File: src/rtl/pipeline_ctrl.sv
`default_nettype none
// ============================================================================
// Module   : pipeline_ctrl
// Function : Hazard and stall controller for the 5-stage pipeline
//            (IF/ID/EX/MEM/WB). Drives PC/stage-register advance enables and
//            bubble clears, resolving data-memory stalls, MEM-stage redirects,
//            load-use hazards and instruction-memory waits. Enters a sticky
//            halt when a data-memory access exceeds DMEM_TIMEOUT wait cycles.
//            Optional macro HAZ_PERF_EN builds the stall/flush counters;
//            without it both counter ports are tied to zero.
// Revision : 1.0 - initial release
// ============================================================================
module pipeline_ctrl #(
    parameter int DMEM_TIMEOUT = 255
) (
    input  logic        clk,
    input  logic        reset,
    input  logic        imem_ready,
    input  logic        dmem_req,
    input  logic        dmem_ack,
    input  logic        em_take_branch,
    input  logic        de_mem_read,
    input  logic [4:0]  de_dst_reg,
    input  logic [4:0]  fd_rs,
    input  logic [4:0]  fd_rt,
    input  logic        fd_uses_rt,
    output logic        pc_wren,
    output logic        fd_wren,
    output logic        de_wren,
    output logic        em_wren,
    output logic        mw_wren,
    output logic        fd_clr,
    output logic        de_clr,
    output logic        em_clr,
    output logic        mw_clr,
    output logic        pc_sel,
    output logic        halted,
    output logic [31:0] stall_cycles,
    output logic [31:0] flush_count
);

    localparam logic [1:0] c_ST_RUN   = 2'd0;
    localparam logic [1:0] c_ST_DWAIT = 2'd1;
    localparam logic [1:0] c_ST_ERR   = 2'd2;
    localparam logic [7:0] c_WCNT_MAX = 8'(DMEM_TIMEOUT);

    logic [1:0] r_state;
    logic [7:0] r_wcnt;
    logic       r_rst_q;

    logic w_blank;
    logic w_p1;
    logic w_p2;
    logic w_p3;
    logic w_p4;
    logic w_flush_evt;

    // Outputs stay in the reset pattern for reset and the cycle right after it
    assign w_blank = reset | r_rst_q;

    // Hazard conditions, listed highest priority first
    assign w_p1 = dmem_req & ~dmem_ack;
    assign w_p2 = em_take_branch;
    assign w_p3 = de_mem_read & (de_dst_reg != 5'd0) &
                  ((de_dst_reg == fd_rs) | (fd_uses_rt & (de_dst_reg == fd_rt)));
    assign w_p4 = ~imem_ready;

    // A redirect is actually applied only outside blanking/ERR and without a dmem stall
    assign w_flush_evt = ~w_blank & (r_state != c_ST_ERR) & ~w_p1 & w_p2;

    // Delayed copy of reset that extends the blanking window by one cycle
    always_ff @(posedge clk) begin
        r_rst_q <= reset;
    end

    // Controller state machine: RUN / DWAIT with wait counter / sticky ERR
    always_ff @(posedge clk) begin
        if (reset) begin
            r_state <= c_ST_RUN;
            r_wcnt  <= 8'd0;
        end else if (r_rst_q) begin
            r_state <= c_ST_RUN;
            r_wcnt  <= 8'd0;
        end else begin
            case (r_state)
                c_ST_RUN: begin
                    if (w_p1) begin
                        r_state <= c_ST_DWAIT;
                        r_wcnt  <= 8'd1;
                    end
                end
                c_ST_DWAIT: begin
                    if (w_p1) begin
                        if (r_wcnt == c_WCNT_MAX) begin
                            r_state <= c_ST_ERR;
                        end else begin
                            r_wcnt <= r_wcnt + 8'd1;
                        end
                    end else begin
                        // Ack cycle: back to RUN, this cycle already decoded as RUN
                        r_state <= c_ST_RUN;
                        r_wcnt  <= 8'd0;
                    end
                end
                c_ST_ERR: begin
                    r_state <= c_ST_ERR;
                end
                default: begin
                    r_state <= c_ST_RUN;
                    r_wcnt  <= 8'd0;
                end
            endcase
        end
    end

    // Enable/clear decode from state and current hazard inputs
    always_comb begin
        pc_wren = 1'b1;
        fd_wren = 1'b1;
        de_wren = 1'b1;
        em_wren = 1'b1;
        mw_wren = 1'b1;
        fd_clr  = 1'b0;
        de_clr  = 1'b0;
        em_clr  = 1'b0;
        mw_clr  = 1'b0;
        pc_sel  = 1'b0;
        halted  = 1'b0;
        if (w_blank) begin
            pc_wren = 1'b0;
            fd_wren = 1'b0;
            de_wren = 1'b0;
            em_wren = 1'b0;
            mw_wren = 1'b0;
            fd_clr  = 1'b1;
            de_clr  = 1'b1;
            em_clr  = 1'b1;
            mw_clr  = 1'b1;
        end else if (r_state == c_ST_ERR) begin
            pc_wren = 1'b0;
            fd_wren = 1'b0;
            de_wren = 1'b0;
            em_wren = 1'b0;
            mw_wren = 1'b0;
            halted  = 1'b1;
        end else if (w_p1) begin
            // Freeze everything upstream of MEM, push a bubble into WB
            pc_wren = 1'b0;
            fd_wren = 1'b0;
            de_wren = 1'b0;
            em_wren = 1'b0;
            mw_clr  = 1'b1;
        end else if (w_p2) begin
            // Redirect and squash the three younger instructions
            pc_sel = 1'b1;
            fd_clr = 1'b1;
            de_clr = 1'b1;
            em_clr = 1'b1;
        end else begin
            if (w_p3) begin
                pc_wren = 1'b0;
                fd_wren = 1'b0;
                de_clr  = 1'b1;
            end
            if (w_p4) begin
                pc_wren = 1'b0;
                // A held FD register must keep its instruction, so no clear then
                if (!w_p3) begin
                    fd_clr = 1'b1;
                end
            end
        end
    end

`ifdef HAZ_PERF_EN
    logic [31:0] r_stall_cycles;
    logic [31:0] r_flush_count;

    // Saturating performance counters for stalled cycles and branch flushes
    always_ff @(posedge clk) begin
        if (reset) begin
            r_stall_cycles <= 32'd0;
            r_flush_count  <= 32'd0;
        end else begin
            if (!r_rst_q && !pc_wren && (r_state != c_ST_ERR) &&
                (r_stall_cycles != 32'hFFFF_FFFF)) begin
                r_stall_cycles <= r_stall_cycles + 32'd1;
            end
            if (w_flush_evt && (r_flush_count != 32'hFFFF_FFFF)) begin
                r_flush_count <= r_flush_count + 32'd1;
            end
        end
    end

    assign stall_cycles = r_stall_cycles;
    assign flush_count  = r_flush_count;
`else
    logic w_unused_flush;
    assign w_unused_flush = w_flush_evt;
    assign stall_cycles   = 32'd0;
    assign flush_count    = 32'd0;
`endif

endmodule
`default_nettype wire

File: config.mk
export PLATFORM = asap7
export DESIGN_NAME = pipeline_ctrl
export DESIGN_NICKNAME = d
export VERILOG_FILES = /design/src/rtl/pipeline_ctrl.sv
export SDC_FILE = /design/constraint.sdc
export NUM_CORES = 1
export LEC_CHECK = 0
export BUFFER_PORTS_ARGS = -buffer_cell BUFx2_ASAP7_75t_R
export CAP_MARGIN = 40
export CORE_MARGIN = 1
export CORE_UTILIZATION = 36
export CORNER = TC
export DETAILED_ROUTE_END_ITERATION = 8
export PLACE_DENSITY = 0.71
export SYNTH_ARGS = -nofsm -noshare
export SYNTH_HDL_FRONTEND = slang
export SYNTH_SLANG_ARGS = --single-unit
File: constraint.sdc
# times in ps, capacitances in fF
create_clock -name clk -period 820 [get_ports clk]
set_input_delay 82 -clock clk [delete_from_list [all_inputs] [get_ports clk]]
set_output_delay 82 -clock clk [all_outputs]
set_load 2 [all_outputs]
==> impl_metrics.env, run 1 <==
export IMPL_ys_ff_latch=11
export IMPL_place_congestion=0.510
export IMPL_synthCells=166
export IMPL_hold_start="reset"
export IMPL_fp_dieH_um=8.87
export IMPL_status="complete, no violations"
export IMPL_syn_avg_cell_area_sq_um=0.103
export IMPL_grt_usage_pct=4.82
export IMPL_fin_worst_skew_ps=2.99
export IMPL_multiInputGateArea_sq_um=8.49
export IMPL_holdBufCountCts=0
export IMPL_fmax_mhz=2870
export IMPL_fin_crit_sh_pct=42.5
export IMPL_cts_clk_slew_worst_paths_ps=21
export IMPL_grt_pass1_vias=1227
export IMPL_yosysWarnings=1
export IMPL_crit_type="input port to output pin"
export IMPL_syn_to_final_growth_pct=12.7
export IMPL_seq_area_sq_um=3.21
export IMPL_cts_tree="built"
export IMPL_die_w_um=8.87
export IMPL_wl_um=315
export IMPL_cts_sinks=11
export IMPL_cpMostUsedCell="BUFx2"
export IMPL_rsz0062_at_grt="no"
export IMPL_worstSkewPairLatency_ps=41
export IMPL_dp_slack_ps=470
export IMPL_globalRouteOverflowTotal=0
export IMPL_seq_area_frac_synth_pct=18.9
export IMPL_cp_end_kind="output pin"
export IMPL_cts_buffers=3
export IMPL_syn_area_sq_um=17.0
export IMPL_crit_slowest_cell="AND5x1"
export IMPL_setup_slack_ps=472
export IMPL_drt_iter0_drc=26
export IMPL_worst_pin_slew_ps=64.6
export IMPL_crit_chain="BUFx2 > XNOR2x2 > AND5x1 > AO21x1 > AND4x1 > NOR2x1 > BUFx2"
export IMPL_hp_class="input port to flop"
export IMPL_cp_max_fo=3
export IMPL_drt_first_pass_iters=2
export IMPL_cts_max_path_buffers=2
export IMPL_cp_required_ps=738
export IMPL_fin_nets=224
export IMPL_report_final_slew_viol_count=0
export IMPL_hold_viol_final=0
export IMPL_async_flop_share_pct=0
export IMPL_rows=25
export IMPL_n_antenna_cell=0
export IMPL_fin_crit_ps=348
export IMPL_tns_ps=0
export IMPL_cp_startpoint="de_dst_reg[4]"
export IMPL_cts_setup_buffers=0
export IMPL_ioPinCount=98
export IMPL_cts_root_buffer="BUFx2"
export IMPL_ir_drop_uv=454
export IMPL_crit_path_start_kind="input port"
export IMPL_power_density_nw_per_um2=2300
export IMPL_drc=0
export IMPL_timing_rr_start="r_wcnt[0]"
export IMPL_max_stage_delay_ps=41
export IMPL_ctsResizeCount=0
export IMPL_maxSlewHeadroom_pct=79.8
export IMPL_grt_pass1_wl_um=483
export IMPL_die_area_sq_um=78.7
export IMPL_setup_viol=0
export IMPL_vias=1208
export IMPL_drive_gt1_share_pct=37.0
export IMPL_via_per_inst=4.83
export IMPL_start_util_pct=37.0
export IMPL_numPortBuffers=33
export IMPL_cts_htree_levels=1
export IMPL_grt_max_degree=10
export IMPL_ant_nets=0
export IMPL_post_dp_hpwl_um=283
export IMPL_synth_flop_cell="DFFHQNx1"
export IMPL_p_leak_nw=14.0
export IMPL_power_mw=0.0441
export IMPL_fill_cells=265
export IMPL_synthDistinctLibCells=25
export IMPL_cp_arrival_ps=266
export IMPL_drv_cap=0
export IMPL_core_area_sq_um=45.9
export IMPL_drt_wirelength_per_cell_um=1.26
## state kept, by name, indices dropped and copies added, names as in the netlist
name,cells
r_rst_q,1
r_state,2
r_wcnt,8
## stage by stage
stage                     instances  util, %  cell area [sq um]  hold WS (ps)
after CTS                       250     41.7               19.2          42.6
after global placement          246     40.8               18.7          65.2
after floorplan                 229        -               19.8          63.5
after detailed placement        246     40.8               18.7          65.5
final                           250     41.7               19.2          43.2
after global routing            250     41.7               19.2          41.2
## worst max-delay path: cells and delay by family
family                 cells  cell delay [ps]
buffers and inverters      2               42
XOR/XNOR                   1               30
AO/OA/AOI/OAI              1               24
AND/OR/NAND/NOR            3               88
## cell families (layout without fill, tap and decap cells)
| group | count (synthesis) | in the layout | share of synthesized area [%] |
|---|---|---|---|
| buffers and inverters | 75 | 46 | 31.0 |
| flip-flops | 11 | 11 | 18.9 |
| AND/OR/NAND/NOR | 45 | 45 | 24.4 |
| other | 1 | 64 | 0.257 |
| AO/OA/AOI/OAI | 24 | 24 | 16.0 |
| XOR/XNOR | 10 | 10 | 9.43 |
## power breakdown
group | internal [mW] | switching (mW)
Sequential | 0.0159 | 0.000236
Combinational | 0.00551 | 0.00798
Clock | 0.00883 | 0.00558
## area by class of cell
| class | instances | area share, % |
|---|---|---|
| clock buffers | 4 | 2.21 |
| inverters | 9 | 2.05 |
| multi-input cells | 79 | 44.3 |
| flip-flops and latches | 11 | 16.7 |
| well taps | 50 | 7.60 |
| tie cells | 64 | 14.6 |
| repair buffers | 33 | 12.5 |
## cell usage after synthesis (4+ instances only)
library cell  count  area, sq um
NAND2x1           7        0.612
AND3x1            6        0.525
OA21x2            5        0.510
BUFx2            65         4.74
AO21x1            4        0.350
INVx1             9        0.394
XNOR2x2          10         1.60
AND2x2            9        0.787
OR2x2             5        0.437
OA211x2           5        0.583
OAI21x1           5        0.583
DFFHQNx1         11         3.21
NOR2x1            6        0.525
## routing by layer
layer	routed length, um	vias up	global-route usage (%)
M7	0	-	0
M6	0	2	0
M5	48	2	4.65
M2	96	552	8.09
M1	-	483	-
M3	118	112	7.39
M4	51	57	4.33
## placed cells by master, fill, tap and decap left out
cell	n
AND2x2	9
AND3x1	6
AND4x1	2
AND5x1	1
AO21x1	4
AO22x1	1
AOI21x1	3
BUFx10	1
BUFx2	36
DFFHQNx1	11
INVx1	9
NAND2x1	7
NOR2x1	6
NOR2x2	1
OA211x2	5
OA21x2	5
OA31x2	1
OAI21x1	5
OR2x2	5
OR3x1	3
OR4x1	3
OR4x2	1
OR5x1	1
TIELOx1	64
XNOR2x2	10
## path summary, 6_finish.rpt
kind	depth (start not counted)	slack (ps)	end
min reg2reg	2	65	r_wcnt[3]
max reg2reg	5	535	r_wcnt[2]
max	7	472	fd_clr
min	1	43	r_rst_q
(Power assumes the default switching activity.)
==> inputs of run 2 (changes only) <==
ABC_AREA = 1   (was default)
PLACE_DENSITY = 0.69   (was 0.71)
clock period = 330 ps   (was 820 ps; I/O delays follow)
==> impl_metrics.env, run 2 <==
export IMPL_status="complete, no violations"
export IMPL_cts_htree_levels=1
export IMPL_grt_max_degree=9
export IMPL_async_flop_share_pct=0
export IMPL_drt_iter0_drc=2
export IMPL_switching_power_mw=0.0406
export IMPL_cts_root_buffer="BUFx2"
export IMPL_wl_um=330
export IMPL_comb_power_share_pct=33.3
export IMPL_grt_usage_pct=4.75
export IMPL_fin_crit_ps=306
export IMPL_power_density_nw_per_um2=5460
export IMPL_pwr_share_clk_pct=32.1
export IMPL_yosysWarnings=1
export IMPL_syn_to_final_growth_pct=12.5
export IMPL_drc=0
export IMPL_fp_dieH_um=9.25
export IMPL_numPortBuffers=33
export IMPL_hold_ws_ps=8.52
export IMPL_n_antenna_cell=0
export IMPL_cts_tree="built"
export IMPL_synth_flop_cell="DFFHQNx1"
export IMPL_dp_slack_ps=72.7
export IMPL_cts_sinks=11
export IMPL_timing_rr_start="r_wcnt[0]"
export IMPL_cp_required_ps=297
export IMPL_swShare_pct=34.9
export IMPL_worstReg2RegEnd="r_wcnt[2]"
export IMPL_start_util_pct=37.5
export IMPL_grt_pass1_vias=1334
export IMPL_ant_nets=0
export IMPL_maxSlewHeadroom_pct=74.8
export IMPL_seq_area_sq_um=3.21
export IMPL_worst_pin_slew_ps=80.5
export IMPL_power_internal_mw=0.0756
export IMPL_cp_arrival_ps=273
export IMPL_cts_clk_slew_worst_paths_ps=25
export IMPL_cts_max_path_buffers=2
export IMPL_rows=26
export IMPL_yosys_area_top_type="BUFx2"
export IMPL_core_area_sq_um=50.4
export IMPL_layout_commonest_cell="TIELOx1"
export IMPL_setup_viol=0
export IMPL_via_per_inst=4.66
export IMPL_syn_area_sq_um=18.9
export IMPL_rsz0062_at_grt="no"
export IMPL_largest_registers="r_wcnt x8, r_state x2, r_rst_q x1"
export IMPL_grt_pass1_wl_um=532
export IMPL_ys_top_cells_by_count="66 x BUFx2, 17 x INVx1, 13 x OAI21x1"
export IMPL_ioPinCount=98
export IMPL_drive_gt1_share_pct=31.3
export IMPL_yosysTopAreaCellShare_pct=25.4
export IMPL_post_dp_hpwl_um=302
export IMPL_synthDistinctLibCells=27
export IMPL_tns_ps=0
export IMPL_vias=1240
export IMPL_report_final_slew_viol_count=0
export IMPL_fin_nets=238
export IMPL_syn_avg_cell_area_sq_um=0.106
export IMPL_worstSkewPairLatency_ps=43
export IMPL_die_w_um=9.25
export IMPL_place_congestion=0.499
export IMPL_cts_buffers=3
export IMPL_die_area_sq_um=85.6
export IMPL_hp_class="input port to flop"
export IMPL_globalRouteOverflowTotal=0
export IMPL_synthCells=179
export IMPL_fin_cells=266
export IMPL_fin_crit_sh_pct=92.6
export IMPL_drt_wirelength_per_cell_um=1.24
export IMPL_cp_startpoint="r_state[0]"
export IMPL_dp_cells=261
export IMPL_ir_drop_uv=1100
export IMPL_top_register="r_wcnt"
export IMPL_p_leak_nw=14.2
export IMPL_multiInputGateArea_sq_um=9.89
export IMPL_crit_path_start_kind="flop"
export IMPL_largest_register_ffs=8
export IMPL_seq_power_share_pct=34.6
export IMPL_mostFrequentLayoutCells="64 x TIELOx1, 37 x BUFx2, 17 x INVx1"
export IMPL_synthTopCellsByArea="BUFx2 25%, DFFHQNx1 17%, OAI21x1 8.0%"
export IMPL_drv_cap=0
export IMPL_fill_cells=289
export IMPL_setup_slack_ps=24.3
export IMPL_crit_type="flop to output pin"
export IMPL_hold_viol_final=0
export IMPL_power_mw=0.116
export IMPL_synthMostInstantiatedCell="BUFx2"
export IMPL_ctsResizeCount=0
export IMPL_worst_r2r_setup_slack_ps=78
export IMPL_seq_area_frac_synth_pct=16.9
export IMPL_fmax_mhz=3270
export IMPL_drt_first_pass_iters=2
export IMPL_cp_max_fo=5
export IMPL_crit_end="fd_wren"
export IMPL_ys_ff_latch=11
export IMPL_cp_end_kind="output pin"
export IMPL_fin_worst_skew_ps=3.49
export IMPL_ff2ff_path_depth=7
run 2: cell type report:
class	instances	share of cell area (%)
sequential	11	15.1
multi-input combinational	80	46.4
tap	52	7.12
timing repair buffer	34	11.6
inverter	21	4.59
tie	64	13.2
clock buffer	4	1.99
run 2: what timing repair did:
item                      in CTS  in global routing
setup buffers                  0                  0
hold endpoints to repair       1                  0
hold buffers                   1                  0
run 2: worst min-delay path by stage:
stage / start / slack (ps) / depth (start not counted) / endpoint
global placement: reset / 41 / 1 / r_rst_q
floorplan: reset / 22 / 0 / r_rst_q
detailed placement: reset / 42 / 1 / r_rst_q
global route: reset / 7 / 2 / r_rst_q
CTS: reset / 8 / 2 / r_rst_q
finish: reset / 9 / 2 / r_rst_q
run 2: kinds of logic (layout without fill, tap and decap cells):
logic type                after synthesis  in the layout  share of synthesized area [%]
AOI/OAI and AO/OA                      29             29                           17.9
xor gates and xnor gates               10             10                           8.47
buffers and inverters                  87             59                           30.6
DFF                                    11             11                           16.9
other                                   1             64                          0.231
and+or+nand+nor                        41             41                           25.9
run 2: per-layer routing:
metal  track usage, %  wire length [um]  share of wire, %
M7                  0                 0                 0
M5               3.45                36                11
M3               8.95               149                45
M2               8.27               103                31
M4               2.83                40                12
M6                  0                 0                 0
run 2: worst max-delay path: stages, from the launching register on:
cell and delay [ps]:
DFFHQNx1 71, INVx1 25, NOR2x1 28, NOR2x2 22, AND3x1 30, INVx1 16, NAND2x1 15, BUFx2 22
run 2: metrics by stage:
step / util (%) / area (sq um)
after global placement: 41.2 / 20.8
final: 42.2 / 21.3
after detailed placement: 41.2 / 20.8
after floorplan: - / 21.7
after CTS: 42.2 / 21.3
after global routing: 42.2 / 21.3
run 2: power groups by stage:
stage | Combinational [mW] | Clock (mW) | Sequential (mW)
floorplan | 0.0420 | 0 | 0.0419
global placement | 0.0380 | 0 | 0.0419
detailed placement | 0.0381 | 0 | 0.0419
CTS | 0.0384 | 0.0376 | 0.0403
global route | 0.0409 | 0.0386 | 0.0403
finish | 0.0387 | 0.0373 | 0.0403
==> inputs of run 3 (changes only) <==
CORE_UTILIZATION = 48   (was 36)
PLACE_DENSITY = 0.88   (was 0.69)
clock period = 355 ps   (was 330 ps; I/O delays follow)
==> impl_metrics.env, run 3 (synthesis gave the netlist of run 2 again) <==
export IMPL_core_area_sq_um=36.9
export IMPL_drt_iter0_drc=15
export IMPL_worst_pin_slew_ps=77.7
export IMPL_cp_end_kind="output pin"
export IMPL_holdPathStages=2
export IMPL_cts_root_buffer="BUFx2"
export IMPL_tns_ps=0
export IMPL_wl_um=308
export IMPL_drv_cap=0
export IMPL_numPortBuffers=33
export IMPL_holdBufCountCts=1
export IMPL_hold_ws_ps=15.4
export IMPL_cp_required_ps=320
export IMPL_top_register="r_wcnt"
export IMPL_largest_registers="r_wcnt x8, r_state x2, r_rst_q x1"
export IMPL_cp_max_fo=5
export IMPL_fin_nets=238
export IMPL_cts_sinks=11
export IMPL_setup_viol=0
export IMPL_vias=1248
export IMPL_syn_to_final_growth_pct=10.6
export IMPL_grt_usage_pct=5.87
export IMPL_crit_type="flop to output pin"
export IMPL_drc=0
export IMPL_p_leak_nw=13.9
export IMPL_drive_gt1_share_pct=31.3
export IMPL_grt_max_degree=9
export IMPL_die_w_um=8.28
export IMPL_die_area_sq_um=68.5
export IMPL_cts_max_path_buffers=2
export IMPL_grt_pass1_wl_um=518
export IMPL_drt_first_pass_iters=2
export IMPL_fin_worst_skew_ps=2.32
export IMPL_status="complete, no violations"
export IMPL_post_dp_hpwl_um=292
export IMPL_ioPinCount=98
export IMPL_layout_commonest_cell="TIELOx1"
export IMPL_maxSlewHeadroom_pct=75.7
export IMPL_grtUsagem4_pct=4.85
export IMPL_hp_class="input port to flop"
export IMPL_m2_usage_pct=10.1
export IMPL_ff2ff_path_depth=6
export IMPL_timing_rr_start="r_wcnt[0]"
export IMPL_min_delay_worst_endpoint="r_rst_q"
export IMPL_cts_tree="built"
export IMPL_fin_crit_ps=302
export IMPL_worst_r2r_setup_slack_ps=103
export IMPL_drt_wirelength_per_cell_um=1.19
export IMPL_cts_setup_buffers=0
export IMPL_report_final_slew_viol_count=0
export IMPL_crit_path_start_kind="flop"
export IMPL_mostFrequentLayoutCells="64 x TIELOx1, 38 x BUFx2, 17 x INVx1"
export IMPL_dpl_cell_area_sq_um=20.6
export IMPL_cts_htree_levels=1
export IMPL_fill_cells=211
export IMPL_ant_nets=0
export IMPL_grt_pass1_vias=1316
export IMPL_rows=22
export IMPL_largest_register_ffs=8
export IMPL_fin_area_sq_um=20.9
export IMPL_hold_viol_final=0
export IMPL_cts_buffers=3
export IMPL_hold_start="reset"
export IMPL_power_density_nw_per_um2=4630
export IMPL_fp_dieH_um=8.28
export IMPL_ir_drop_uv=1320
export IMPL_globalRouteOverflowTotal=0
export IMPL_via_per_inst=4.84
export IMPL_fmax_mhz=3310
export IMPL_worstSkewPairLatency_ps=40
export IMPL_ctsResizeCount=0
export IMPL_top_usage_layer="M2"
export IMPL_final_util_pct=56.7
export IMPL_use_m3_pct=9.79
export IMPL_cts_clk_slew_worst_paths_ps=20
export IMPL_rsz0062_at_grt="no"
export IMPL_cp_arrival_ps=267
export IMPL_start_util_pct=51.3
export IMPL_worstReg2RegEnd="r_wcnt[5]"
export IMPL_n_antenna_cell=0
export IMPL_fin_crit_sh_pct=85.2
export IMPL_place_congestion=0.491
run 3: changes by cell type in the layout (fill, tap and decap cells not counted):
cell,before,now
BUFx10,1,0
BUFx2,37,38
run 3: final cells by class:
type	count	area [sq um]	area share, %
Multi-Input combinational cell	80	9.89	47.2
Sequential cell	11	3.21	15.3
Tie cell	64	2.80	13.4
Timing Repair Buffer	34	2.48	11.8
Tap cell	44	1.28	6.13
Inverter	21	0.977	4.67
Clock buffer	4	0.292	1.39
run 3: power breakdown:
part,switching [mW],leakage (nW),internal (mW)
clock network,0.0120,0.273,0.0114
registers,0.000623,2.42,0.0369
logic,0.0228,11.2,0.0131
total,0.0354,13.9,0.0614
run 3: metal layers:
layer / vias to the layer above / routed length [um]
M6: 0 / 0
M2: 576 / 89
M1: 503 / -
M7: - / 0
M4: 54 / 57
M3: 115 / 121
M5: 0 / 39
run 3: worst max-delay path, stage by stage, from the launching register on:
cell,delay (ps)
DFFHQNx1,69
INVx1,24
NOR2x1,27
NOR2x2,22
AND3x1,30
INVx1,16
NAND2x1,15
BUFx2,22
run 3: per-stage QoR:
stage / instances / total power, mW / setup slack [ps]
finish: 258 / 0.0968 / 52.7
global route: 258 / 0.101 / 40.8
CTS: 258 / 0.0969 / 51.7
detailed placement: 253 / 0.0742 / 97.9
global placement: 253 / 0.0741 / 102
floorplan: 242 / 0.0779 / 109
run 3: how the worst max path moves through the flow:
stage | from | slack [ps] | end | cells past startpoint
CTS | r_state[0] | 52 | fd_wren | 7
global route | r_state[0] | 41 | fd_wren | 7
finish | r_state[0] | 53 | fd_wren | 7
global placement | r_wcnt[0] | 102 | r_wcnt[5] | 6
floorplan | r_state[0] | 109 | de_clr | 6
detailed placement | r_wcnt[0] | 98 | r_wcnt[5] | 6
